<file path="src/rtl/alu_scheduler_if.sv">
`default_nettype none
// ============================================================================
// Module   : alu_scheduler_if
// Brief    : Request, shared-alu and response bundle of the alu scheduler.
//            slave  = scheduler side, master = requesters / alu / consumer.
// Revision : 1.0 - initial release
// ============================================================================
interface alu_scheduler_if #(
    parameter int NREQ = 2,
    parameter int IDW  = 1,
    parameter int CNTW = 16
);
    // requester side
    logic [NREQ-1:0]    req_valid;
    logic [NREQ-1:0]    req_ready;
    logic [NREQ*32-1:0] req_a;
    logic [NREQ*32-1:0] req_b;
    logic [NREQ*4-1:0]  req_sel;
    // shared alu
    logic [31:0]        alu_in1;
    logic [31:0]        alu_in2;
    logic [3:0]         alu_sel;
    logic [31:0]        alu_out;
    logic               alu_over;
    logic               alu_under;
    // response channel
    logic               resp_valid;
    logic               resp_ready;
    logic [IDW-1:0]     resp_id;
    logic [31:0]        resp_data;
    logic               resp_over;
    logic               resp_under;
    // status
    logic               sticky_over;
    logic               sticky_under;
    logic               clr_sticky;
    logic [CNTW-1:0]    ops_done;

    modport slave (
        input  req_valid, req_a, req_b, req_sel,
        input  alu_out, alu_over, alu_under,
        input  resp_ready, clr_sticky,
        output req_ready, alu_in1, alu_in2, alu_sel,
        output resp_valid, resp_id, resp_data, resp_over, resp_under,
        output sticky_over, sticky_under, ops_done
    );

    modport master (
        output req_valid, req_a, req_b, req_sel,
        output alu_out, alu_over, alu_under,
        output resp_ready, clr_sticky,
        input  req_ready, alu_in1, alu_in2, alu_sel,
        input  resp_valid, resp_id, resp_data, resp_over, resp_under,
        input  sticky_over, sticky_under, ops_done
    );
endinterface
`default_nettype wire

</file>
<file path="src/rtl/alu_scheduler.sv">
`default_nettype none
// ============================================================================
// Module   : alu_scheduler
// Brief    : Round-robin sharing of one combinational 32-bit alu between NREQ
//            requesters; one operation in flight, tagged valid/ready result,
//            sticky overflow/underflow flags and a completed-op counter.
// Revision : 1.0 - initial release
// ============================================================================
module alu_scheduler #(
    parameter int NREQ = 2,
    parameter int IDW  = 1,
    parameter int CNTW = 16
) (
    input  wire logic      clk,
    input  wire logic      rst,
    alu_scheduler_if.slave bus
);

    localparam logic [1:0] c_st_idle = 2'd0;
    localparam logic [1:0] c_st_exec = 2'd1;
    localparam logic [1:0] c_st_resp = 2'd2;

    logic [1:0]      r_state;
    logic [1:0]      w_state_nxt;
    logic [IDW-1:0]  r_rr_ptr;
    logic [IDW-1:0]  r_tag;
    logic [31:0]     r_in1;
    logic [31:0]     r_in2;
    logic [3:0]      r_sel;
    logic            r_resp_valid;
    logic [IDW-1:0]  r_resp_id;
    logic [31:0]     r_resp_data;
    logic            r_resp_over;
    logic            r_resp_under;
    logic            r_sticky_over;
    logic            r_sticky_under;
    logic [CNTW-1:0] r_ops_done;

    logic [NREQ-1:0] w_grant;
    logic [IDW-1:0]  w_grant_idx;
    logic [IDW-1:0]  w_scan;
    logic            w_found;
    logic            w_accept;
    logic            w_resp_done;

    // Round-robin search: first valid requester starting one past the last grant
    always_comb begin
        w_grant     = '0;
        w_grant_idx = '0;
        w_scan      = '0;
        w_found     = 1'b0;
        for (int k = 1; k <= NREQ; k++) begin
            w_scan = IDW'((int'(r_rr_ptr) + k) % NREQ);
            if (!w_found && bus.req_valid[w_scan]) begin
                w_found         = 1'b1;
                w_grant[w_scan] = 1'b1;
                w_grant_idx     = w_scan;
            end
        end
    end

    // Grants are only offered while idle, so any offered grant is an accept
    assign w_accept    = (r_state == c_st_idle) && w_found;
    assign w_resp_done = (r_state == c_st_resp) && r_resp_valid && bus.resp_ready;

    // State register
    always_ff @(posedge clk) begin
        if (rst) begin
            r_state <= c_st_idle;
        end else begin
            r_state <= w_state_nxt;
        end
    end

    // Next-state: IDLE -> EXEC -> RESP -> IDLE, holding in RESP until consumed
    always_comb begin
        w_state_nxt = r_state;
        case (r_state)
            c_st_idle: if (w_accept) w_state_nxt = c_st_exec;
            c_st_exec: w_state_nxt = c_st_resp;
            c_st_resp: if (w_resp_done) w_state_nxt = c_st_idle;
            default:   w_state_nxt = c_st_idle;
        endcase
    end

    // Operand capture on accept and result capture after the single exec cycle
    always_ff @(posedge clk) begin
        if (rst) begin
            r_rr_ptr     <= IDW'(NREQ - 1);
            r_tag        <= '0;
            r_in1        <= '0;
            r_in2        <= '0;
            r_sel        <= '0;
            r_resp_valid <= 1'b0;
            r_resp_id    <= '0;
            r_resp_data  <= '0;
            r_resp_over  <= 1'b0;
            r_resp_under <= 1'b0;
        end else begin
            if (w_accept) begin
                r_in1    <= bus.req_a[32*w_grant_idx +: 32];
                r_in2    <= bus.req_b[32*w_grant_idx +: 32];
                r_sel    <= bus.req_sel[4*w_grant_idx +: 4];
                r_tag    <= w_grant_idx;
                r_rr_ptr <= w_grant_idx;
            end
            if (r_state == c_st_exec) begin
                r_resp_data  <= bus.alu_out;
                r_resp_over  <= bus.alu_over;
                r_resp_under <= bus.alu_under;
                r_resp_id    <= r_tag;
                r_resp_valid <= 1'b1;
            end else if (w_resp_done) begin
                r_resp_valid <= 1'b0;
            end
        end
    end

    // Status: clear of the sticky bits wins over a coincident setting response
    always_ff @(posedge clk) begin
        if (rst) begin
            r_sticky_over  <= 1'b0;
            r_sticky_under <= 1'b0;
            r_ops_done     <= '0;
        end else begin
            if (w_resp_done) begin
                r_ops_done <= r_ops_done + 1'b1;
            end
            if (bus.clr_sticky) begin
                r_sticky_over  <= 1'b0;
                r_sticky_under <= 1'b0;
            end else if (w_resp_done) begin
                r_sticky_over  <= r_sticky_over  | r_resp_over;
                r_sticky_under <= r_sticky_under | r_resp_under;
            end
        end
    end

    assign bus.req_ready    = (r_state == c_st_idle) ? w_grant : '0;
    assign bus.alu_in1      = r_in1;
    assign bus.alu_in2      = r_in2;
    assign bus.alu_sel      = r_sel;
    assign bus.resp_valid   = r_resp_valid;
    assign bus.resp_id      = r_resp_id;
    assign bus.resp_data    = r_resp_data;
    assign bus.resp_over    = r_resp_over;
    assign bus.resp_under   = r_resp_under;
    assign bus.sticky_over  = r_sticky_over;
    assign bus.sticky_under = r_sticky_under;
    assign bus.ops_done     = r_ops_done;

endmodule
`default_nettype wire

</file>
<file path="src/flat_wrapper.sv">
// flat-port wrapper written by rule: the top's interface ports become plain ports
module alu_scheduler_flat 
#(
    parameter int NREQ = 2,
    parameter int IDW  = 1,
    parameter int CNTW = 16
)
  (clk, rst, bus_req_valid, bus_req_a, bus_req_b, bus_req_sel, bus_alu_out, bus_alu_over, bus_alu_under, bus_resp_ready, bus_clr_sticky, bus_req_ready, bus_alu_in1, bus_alu_in2, bus_alu_sel, bus_resp_valid, bus_resp_id, bus_resp_data, bus_resp_over, bus_resp_under, bus_sticky_over, bus_sticky_under, bus_ops_done);
  alu_scheduler_if #(.NREQ(NREQ), .IDW(IDW), .CNTW(CNTW)) bus_i ();
  input  wire logic clk;
  input  wire logic rst;
  input wire logic [$bits(bus_i.req_valid)-1:0] bus_req_valid;
  input wire logic [$bits(bus_i.req_a)-1:0] bus_req_a;
  input wire logic [$bits(bus_i.req_b)-1:0] bus_req_b;
  input wire logic [$bits(bus_i.req_sel)-1:0] bus_req_sel;
  input wire logic [$bits(bus_i.alu_out)-1:0] bus_alu_out;
  input wire logic [$bits(bus_i.alu_over)-1:0] bus_alu_over;
  input wire logic [$bits(bus_i.alu_under)-1:0] bus_alu_under;
  input wire logic [$bits(bus_i.resp_ready)-1:0] bus_resp_ready;
  input wire logic [$bits(bus_i.clr_sticky)-1:0] bus_clr_sticky;
  output wire logic [$bits(bus_i.req_ready)-1:0] bus_req_ready;
  output wire logic [$bits(bus_i.alu_in1)-1:0] bus_alu_in1;
  output wire logic [$bits(bus_i.alu_in2)-1:0] bus_alu_in2;
  output wire logic [$bits(bus_i.alu_sel)-1:0] bus_alu_sel;
  output wire logic [$bits(bus_i.resp_valid)-1:0] bus_resp_valid;
  output wire logic [$bits(bus_i.resp_id)-1:0] bus_resp_id;
  output wire logic [$bits(bus_i.resp_data)-1:0] bus_resp_data;
  output wire logic [$bits(bus_i.resp_over)-1:0] bus_resp_over;
  output wire logic [$bits(bus_i.resp_under)-1:0] bus_resp_under;
  output wire logic [$bits(bus_i.sticky_over)-1:0] bus_sticky_over;
  output wire logic [$bits(bus_i.sticky_under)-1:0] bus_sticky_under;
  output wire logic [$bits(bus_i.ops_done)-1:0] bus_ops_done;
  assign bus_i.req_valid = bus_req_valid;
  assign bus_i.req_a = bus_req_a;
  assign bus_i.req_b = bus_req_b;
  assign bus_i.req_sel = bus_req_sel;
  assign bus_i.alu_out = bus_alu_out;
  assign bus_i.alu_over = bus_alu_over;
  assign bus_i.alu_under = bus_alu_under;
  assign bus_i.resp_ready = bus_resp_ready;
  assign bus_i.clr_sticky = bus_clr_sticky;
  assign bus_req_ready = bus_i.req_ready;
  assign bus_alu_in1 = bus_i.alu_in1;
  assign bus_alu_in2 = bus_i.alu_in2;
  assign bus_alu_sel = bus_i.alu_sel;
  assign bus_resp_valid = bus_i.resp_valid;
  assign bus_resp_id = bus_i.resp_id;
  assign bus_resp_data = bus_i.resp_data;
  assign bus_resp_over = bus_i.resp_over;
  assign bus_resp_under = bus_i.resp_under;
  assign bus_sticky_over = bus_i.sticky_over;
  assign bus_sticky_under = bus_i.sticky_under;
  assign bus_ops_done = bus_i.ops_done;
  alu_scheduler #(.NREQ(NREQ), .IDW(IDW), .CNTW(CNTW)) u_core (.clk(clk), .rst(rst), .bus(bus_i));
endmodule
</file>
<file path="config.mk">
export PLATFORM = asap7
export DESIGN_NAME = alu_scheduler_flat
export DESIGN_NICKNAME = d
export VERILOG_FILES = /design/src/rtl/alu_scheduler_if.sv /design/src/rtl/alu_scheduler.sv /design/src/flat_wrapper.sv
export SDC_FILE = /design/constraint.sdc
export NUM_CORES = 1
export LEC_CHECK = 0
export ABC_AREA = 1
export BUFFER_PORTS_ARGS = -buffer_cell BUFx2_ASAP7_75t_R
export CAP_MARGIN = 30
export CORE_ASPECT_RATIO = 0.9
export CORE_MARGIN = 1.5
export CORE_UTILIZATION = 46
export CORNER = TC
export DETAILED_ROUTE_END_ITERATION = 7
export PLACE_DENSITY = 0.77
export SLEW_MARGIN = 20
export SYNTH_ARGS = -nofsm -noshare
export SYNTH_HDL_FRONTEND = slang
export SYNTH_SLANG_ARGS = --single-unit
export TNS_END_PERCENT = 1
</file>
<file path="constraint.sdc">
# times in ps, capacitances in fF
create_clock -name clk -period 310 [get_ports clk]
set_input_delay 15.5 -clock clk [delete_from_list [all_inputs] [get_ports clk]]
set_output_delay 15.5 -clock clk [all_outputs]
set_load 0.5 [all_outputs]
</file>
==> flow_summary.toml, run 1 <==
[status]
status = "finished with violations"
violations = "negative hold slack"

[worst_setup_path]
crit_type = "register to register"
crit_path_end_kind = "register"
cp_num_buf_inv = 2
crit_arrival_ps = 376
crit_path_max_fanout = 41
worst_setup_path_start_kind = "register"
cp.required_ps = 380
crit_chain = "NAND2x2 > AOI21x1 > AND2x2 > BUFx10 > OAI21x1 > OAI22x1 > BUFx2"
crit_family = "flip-flops"
cpMaxStageDelayCell = "DFFHQNx1"
max_stage_delay_ps = 76

[clock_tree]
root_buffer = "BUFx4"
ctsHtreeMaxLevel = 4
clk_pin_slew_worst_paths_ps = 16
cts_tree = "built"
clock_path_buffers = 2
cts_sinks = 126
numCtsBuffers = 17
clk_latency_ps = 84

[finish]
nFillCells = 676
drive_above_1_share = 0.600
final_common_cell = "BUFx2"
antenna_cells = 0
area_growth_pct = 71.6
mostFrequentLayoutCells = "BUFx2, INVx1, DFFHQNx1, NOR2x1, OAI21x1"
final_nets = 1642
fin_area_sq_um = 153

[power]
p_leak_nw = 138
p_per_area_mw_per_mm2 = 10300
peakVddDrop_v = 0.00380

[global_route]
first_global_vias = 8004
grt_pass1_wl_um = 4010
grt_overflow = 0
grt_use_total = 0.109
grt_max_degree = 51

[floorplan]
start_util = 0.471
core_area_sq_um = 190
rows = 48
fp.dieH_um = 16.2
dieArea_sq_um = 287
ios = 300
die_w_um = 17.7

[place]
dpl.hpwl_um = 1750
placed_area_sq_um = 111
gp_congestion = 0.555
io_buffers = 299

[sta]
hold_slack_ps = -45.0
finalSetupViolations = 0
finClkSkew_ps = 5.10
max-slew-margin-rel = 0.587
period_share = 0.987
max_slew.worst_pin.slew_ps = 132
finalCriticalPeriod_ps = 306
hold_viol = 15
max_freq_mhz = 3270
slew_violations = 0

[drt]
vias = 9862
wl_m3_um = 1630
drtIter0Drc = 198
wl_um = 3380
drt-m2-wl_um = 1060
drt-pass1-iter-count = 4
dr_wl_m4_um = 469
routed_via_density = 6.26
drtAntennaViolNets = 0
drc_errors = 0
wire_per_inst_um = 2.14

[yosys]
yosysWarnings = 1
synth_fp_nets = 867
ys_ff_latch = 126
netlist_area_sq_um = 89.3
ys_types = 29
synthArstFlopShare = 0
synth.avg_cell_area_sq_um = 0.129
yosysSeqAreaShare = 0.412
synth_ff_type = "DFFHQNx1"
synth_cells = 691

[hold_path]
hold_path_class = "input port to register"

[run]
drv_cap = 0
## final cells by class
| cell class | count | area, sq um | share of cell area |
|---|---|---|---|
| well taps | 96 | 2.80 | 0.0183 |
| clock buffers | 19 | 3.78 | 0.0247 |
| flip-flops and latches | 126 | 36.7 | 0.240 |
| clock inverters | 13 | 1.88 | 0.0123 |
| multi-input cells | 384 | 42.2 | 0.275 |
| inverters | 136 | 6.04 | 0.0394 |
| repair buffers | 801 | 59.8 | 0.390 |
## synthesized netlist by cell type (5+ instances only)
| master | n | area (sq um) |
|---|---|---|
| NAND3x1 | 5 | 0.802 |
| BUFx4f | 8 | 0.933 |
| BUFx2 | 27 | 1.97 |
| OAI21x1 | 76 | 8.86 |
| AND2x2 | 7 | 0.612 |
| OA211x2 | 36 | 4.20 |
| NOR2x1 | 101 | 8.84 |
| AND3x1 | 6 | 0.525 |
| AOI21x1 | 5 | 0.583 |
| NAND2x1 | 56 | 4.90 |
| INVx1 | 132 | 5.77 |
| DFFHQNx1 | 126 | 36.7 |
| AO21x1 | 8 | 0.700 |
| OAI22x1 | 68 | 9.91 |
## timing repair
| item | 4_1_cts | 5_1_grt |
|---|---|---|
| pin swaps | 0 | 0 |
| hold endpoints to repair | 114 | 114 |
| cloned | 1 | 0 |
| setup endpoints to repair | 1 | 1 |
| setup buffers | 0 | 3 |
| hold buffers | 220 | 264 |
| resized for setup | 3 | 0 |
## layer usage
metal,vias up,GRT usage
M7,-,0
M6,0,0
M5,2,0.0513
M4,206,0.0694
M3,873,0.202
M2,5005,0.214
M1,3776,-
## power breakdown
part	internal (mW)	switching, mW
combinational	0.250	0.216
clock	0.276	0.235
sequential	0.561	0.0404
total	1.09	0.491
## path summary, 6_finish.rpt
check	cells past startpoint	slack, ps	start	to
min	3	-45	bus_req_a[14]	u_core.bus.alu_in1[14]
max	7	4	u_core.r_state[1]	u_core.bus.alu_in2[9]
min reg2reg	1	53	u_core.bus.alu_sel[1]	u_core.bus.alu_sel[1]
max reg2reg	7	4	u_core.r_state[1]	u_core.bus.alu_in2[9]
## flip-flops by register name (all words and copies together) (netlist names), 2 cells and up
signal and count:
u_core.bus.ops_done 16, u_core.bus.alu_in2 32, u_core.bus.alu_sel 4, u_core.bus.resp_data 32, u_core.bus.alu_in1 32, u_core.r_state 2
## metrics by stage
| stage | util | std cells | setup TNS, ps | setup WS, ps | total power, mW |
|---|---|---|---|---|---|
| floorplan | - | 691 | 0 | 67.1 | 0.809 |
| global placement | 0.587 | 1055 | 0 | 52.2 | 0.919 |
| detailed placement | 0.587 | 1055 | 0 | 51.6 | 0.921 |
| CTS | 0.705 | 1308 | 0 | 2.11 | 1.48 |
| global route | 0.808 | 1575 | -11.3 | -4.99 | 1.61 |
| finish | 0.808 | 1575 | 0 | 3.88 | 1.58 |
## cell families after synthesis
| logic type | share of synthesized area |
|---|---|
| AOI/OAI and AO/OA | 0.280 |
| xor gates and xnor gates | 0.00180 |
| buffers and inverters | 0.116 |
| DFF | 0.412 |
| and+or+nand+nor | 0.191 |
## tightest hold or removal path: stages
cell,delay [ps]
BUFx2,16
OAI21x1,12
OAI22x1,8
No activity file was read; power rests on OpenSTA's default activity.
==> inputs of run 2 (changes only) <==
- CORE_ASPECT_RATIO: 0.9 -> 1.5
==> flow_summary.toml, run 2 (synthesized netlist as in run 1, its figures left out) <==
[status]
status = "finished with violations"
violations = "negative hold slack"

[worst_setup_path]
cpMaxStageDelayCell = "DFFHQNx1"
worst_setup_path_start_kind = "register"
crit_path_max_fanout = 72
crit_path_end_kind = "register"
cp.required_ps = 380
crit_chain = "INVx1 > NAND2x1 > BUFx6f > NAND2x1 > OA211x2 > BUFx2"
crit_type = "register to register"
worst_path_most_repeated_cell = "NAND2x1"
crit_arrival_ps = 362
max_stage_delay_ps = 68

[drt]
drt-pass1-iter-count = 4
wl_um = 3460
drtIter0Drc = 178
drc_errors = 0
drtAntennaViolNets = 0
vias = 9948
routed_via_density = 6.21
wire_per_inst_um = 2.16

[place]
gp_congestion = 0.565
dp_cells = 1080
io_buffers = 299
dpl.hpwl_um = 1750
place_ws_ps = 50.6

[floorplan]
dieArea_sq_um = 288
core_area_sq_um = 190
start_util = 0.470
fp.dieH_um = 20.1
die_w_um = 14.4
ios = 300
rows = 62

[clock_tree]
cts_tree = "built"
cts_sinks = 126
root_buffer = "BUFx4"
clk_pin_slew_worst_paths_ps = 15
clock_path_buffers = 2
numCtsBuffers = 17
clk_latency_ps = 85
ctsHtreeMaxLevel = 4

[sta]
finClkSkew_ps = 5.92
max_freq_mhz = 3420
max-slew-margin-rel = 0.417
setup_tns_ps = 0
worst_slack_ps = 18.0
period_share = 0.942
hold_viol = 12
max_slew.worst_pin.slew_ps = 186
slew_violations = 0
finalCriticalPeriod_ps = 292
hold_slack_ps = -43.6
finalSetupViolations = 0

[global_route]
grt_max_degree = 73
grt.busiest_layer = "M3"
m2_usage = 0.214
first_global_vias = 8003
grt_pass1_wl_um = 4090
m3_usage = 0.217
grtUsagem4 = 0.0522
grt_overflow = 0
grt_use_total = 0.110

[finish]
antenna_cells = 0
area_growth_pct = 72.1
drive_above_1_share = 0.601
nFillCells = 685
multi_input_area_sq_um = 42.2
final_common_cell = "BUFx2"
regArea_sq_um = 36.7
mostFrequentLayoutCells = "BUFx2, INVx1, DFFHQNx1, NOR2x1, OAI21x1"
final_nets = 1644
layout.cells.non_filler = 1603

[power]
swShare = 0.283
clkPwrFrac = 0.339
p_switching_uw = 457
peakVddDrop_v = 0.00496
power_mw = 1.62
p_leak_nw = 138
p_per_area_mw_per_mm2 = 10500
p_comb_frac = 0.288
p_int_mw = 1.16
seqPwrFrac = 0.373

[hold_path]
hold_path_class = "input port to register"

[run]
drv_cap = 0
==> run 2: changes by cell type in the layout (fill, tap and decap cells not counted), moves of 2 or more <==
cell,before,now
CKINVDCx5p33,2,0
BUFx3,8,2
INVx5,4,0
BUFx2,783,796
INVx3,7,4
BUFx24,1,3
BUFx4f,0,3
==> run 2: area by class of cell <==
cell class                 instances  area share
clock inverter                     2    0.000949
multi-input combinational        384       0.275
clock buffer                      28      0.0345
sequential                       126       0.239
timing repair buffer             803       0.388
inverter                         136      0.0393
tap                              124      0.0235
==> run 2: metrics by stage <==
stage               hold slack [ps]  cell area [sq um]   util
floorplan                      22.3               89.3      -
global placement               40.3                112  0.590
detailed placement             40.8                112  0.590
CTS                           -47.1                134  0.706
global route                  -49.4                154  0.809
finish                        -43.6                154  0.809
==> run 2: worst paths after layout <==
kind / startpoint / to / slack, ps / cells after the start
min reg2reg: u_core.bus.alu_in2[26] / u_core.bus.alu_in2[26] / 54 / 1
max reg2reg: u_core.r_state[0] / u_core.bus.resp_data[18] / 18 / 6
max: u_core.r_state[0] / u_core.bus.resp_data[18] / 18 / 6
min: bus_req_b[28] / u_core.bus.alu_in2[28] / -44 / 3
==> run 2: power groups by stage <==
stage	Clock [mW]	Combinational [mW]	Sequential [mW]
floorplan	0	0.200	0.609
global placement	0	0.306	0.612
detailed placement	0	0.307	0.612
CTS	0.545	0.375	0.599
global route	0.563	0.481	0.605
finish	0.548	0.465	0.603
==> run 2: routing by layer <==
layer | vias up | part of all wire | routed length (um)
M1 | 3778 | - | -
M2 | 5099 | 0.30 | 1030
M3 | 865 | 0.51 | 1770
M4 | 206 | 0.12 | 420
M5 | 0 | 0.068 | 235
M6 | 0 | 0 | 0
M7 | - | 0 | 0
==> run 2: worst max-delay path, delay by kind of cell, from the launching register on <==
family,cells,cell delay [ps]
AOI/OAI and AO/OA,1,33
buffers and inverters,3,78
DFF,1,68
and+or+nand+nor,2,49
==> run 2: timing repair <==
item                       4_1_cts  5_1_grt
setup buffers                    0        0
resized for setup                3        1
hold endpoints to repair       114      112
hold buffers                   225      268
setup endpoints to repair        1        1
==> inputs of run 3 (changes only) <==
- CORE_UTILIZATION: 46 -> 45
- PLACE_DENSITY: 0.77 -> 0.79
- clock period: 310 -> 254 ps (I/O delays scaled with it)
==> flow_summary.toml, run 3 (synthesized netlist as in run 1, its figures left out) <==
[hold_path]
hold_path_class = "input port to register"
holdPathEnd = "u_core.bus.alu_in1[16]"
worstHoldStart = "bus_req_a[48]"
hold_depth = 5

[sta]
max_freq_mhz = 3870
max_slew.worst_pin.slew_ps = 132
finClkSkew_ps = 5.07
hold_viol = 59
worst_slack_ps = -4.32
period_share = 1.02
finalSetupViolations = 6
slew_violations = 0
finalCriticalPeriod_ps = 258
max-slew-margin-rel = 0.588
hold_slack_ps = -13.1

[clock_tree]
numCtsBuffers = 17
root_buffer = "BUFx4"
clock_path_buffers = 2
ctsHtreeMaxLevel = 4
cts_tree = "built"
clk_pin_slew_worst_paths_ps = 14
cts_sinks = 126
clk_latency_ps = 84

[floorplan]
core_area_sq_um = 195
rows = 63
ios = 300
dieArea_sq_um = 294
start_util = 0.458
die_w_um = 14.5
fp.dieH_um = 20.2

[global_route]
first_global_vias = 8163
grt_overflow = 0
grt_pass1_wl_um = 4060
grt_max_degree = 51
grt_use_total = 0.108

[drt]
wl_m3_um = 1860
drt-m2-wl_um = 1050
drtIter0Drc = 210
wire_per_inst_um = 2.22
wl_um = 3620
vias = 10231
drc_errors = 0
dr_wl_m4_um = 388
routed_via_density = 6.28
drt-pass1-iter-count = 4
drtAntennaViolNets = 0

[power]
power_mw = 2.06
peakVddDrop_v = 0.00570
p_per_area_mw_per_mm2 = 13200
p_leak_nw = 140

[worst_setup_path]
worst_setup_path_start_kind = "register"
crit_path_max_fanout = 48
timing.rr.start = "u_core.r_rr_ptr"
cp.required_ps = 320
crit_path_end_kind = "register"
crit_arrival_ps = 324
crit_type = "register to register"
r2r-end = "u_core.bus.alu_in1[31]"
rrSetupSlack_ps = -4
worstRegToRegCells = 7

[finish]
mostFrequentLayoutCells = "BUFx2, INVx1, DFFHQNx1, NOR2x1, OAI21x1"
layout.cells.non_filler = 1629
drive_above_1_share = 0.607
antenna_cells = 0
nFillCells = 653
final_nets = 1666
final_common_cell = "BUFx2"
area_growth_pct = 75.5

[place]
io_buffers = 299
dp_cells = 1094
dpl.hpwl_um = 1820
place_ws_ps = 11.3
gp_congestion = 0.571

[status]
status = "finished with violations"
violations = "negative hold slack, negative setup slack"

[run]
drv_cap = 0
## run 3: metrics by stage
stage	TNS, ps	cell area [sq um]	util
2_1_floorplan	0	89.3	-
3_3_place_gp	0	113	0.582
6_report	-13.0	157	0.804
3_5_place_dp	0	113	0.582
5_1_grt	-54.3	157	0.804
4_1_cts	0	136	0.701
## run 3: critical path: stages (launching register included)
cell,delay (ps)
DFFHQNx1,57
NAND2x1,19
OA21x2,27
BUFx3,26
BUFx24,32
NOR2x1,24
BUFx2,26
OAI22x1,13
## run 3: metal layers
metal / vias to the layer above / GRT usage / part of all wire
M1: 3824 / - / -
M2: 5275 / 0.201 / 0.29
M3: 894 / 0.224 / 0.52
M4: 238 / 0.0440 / 0.11
M5: 0 / 0.0601 / 0.087
M6: 0 / 0 / 0
M7: - / 0 / 0
## run 3: how the worst max path moves through the flow
| stage | from | to | slack (ps) | depth (start not counted) |
|---|---|---|---|---|
| after floorplan | u_core.r_state[1] | u_core.bus.alu_in2[15] | 11 | 8 |
| after global placement | u_core.r_state[0] | u_core.bus.ops_done[7] | 13 | 7 |
| after detailed placement | u_core.r_state[0] | u_core.bus.ops_done[7] | 11 | 7 |
| after CTS | u_core.bus.ops_done[0] | u_core.bus.ops_done[8] | 3 | 7 |
| after global routing | u_core.r_rr_ptr | u_core.bus.alu_in1[31] | -9 | 7 |
| final | u_core.r_rr_ptr | u_core.bus.alu_in1[31] | -4 | 7 |
## run 3: final cells by class
type,count,area [sq um],share of cell area
Sequential cell,126,36.7,0.235
Tap cell,126,3.67,0.0235
Multi-Input combinational cell,384,42.2,0.269
Clock buffer,29,6.27,0.0400
Inverter,136,6.04,0.0385
Clock inverter,3,0.219,0.00140
Timing Repair Buffer,825,61.5,0.393
## run 3: timing repair
item | 4_1_cts | 5_1_grt
endpoints found under the setup margin | 1 | 39
pin swaps | 0 | 5
cloned | 0 | 0
setup buffers | 1 | 3
endpoints found under the hold margin | 113 | 84
hold buffers | 227 | 272
gates resized for setup | 0 | 2
## run 3: report_power, final
part / leakage [nW] / switching [mW] / internal (mW)
Clock: 9.66 / 0.254 / 0.517
Sequential: 28.3 / 0.0501 / 0.685
Combinational: 102 / 0.263 / 0.291
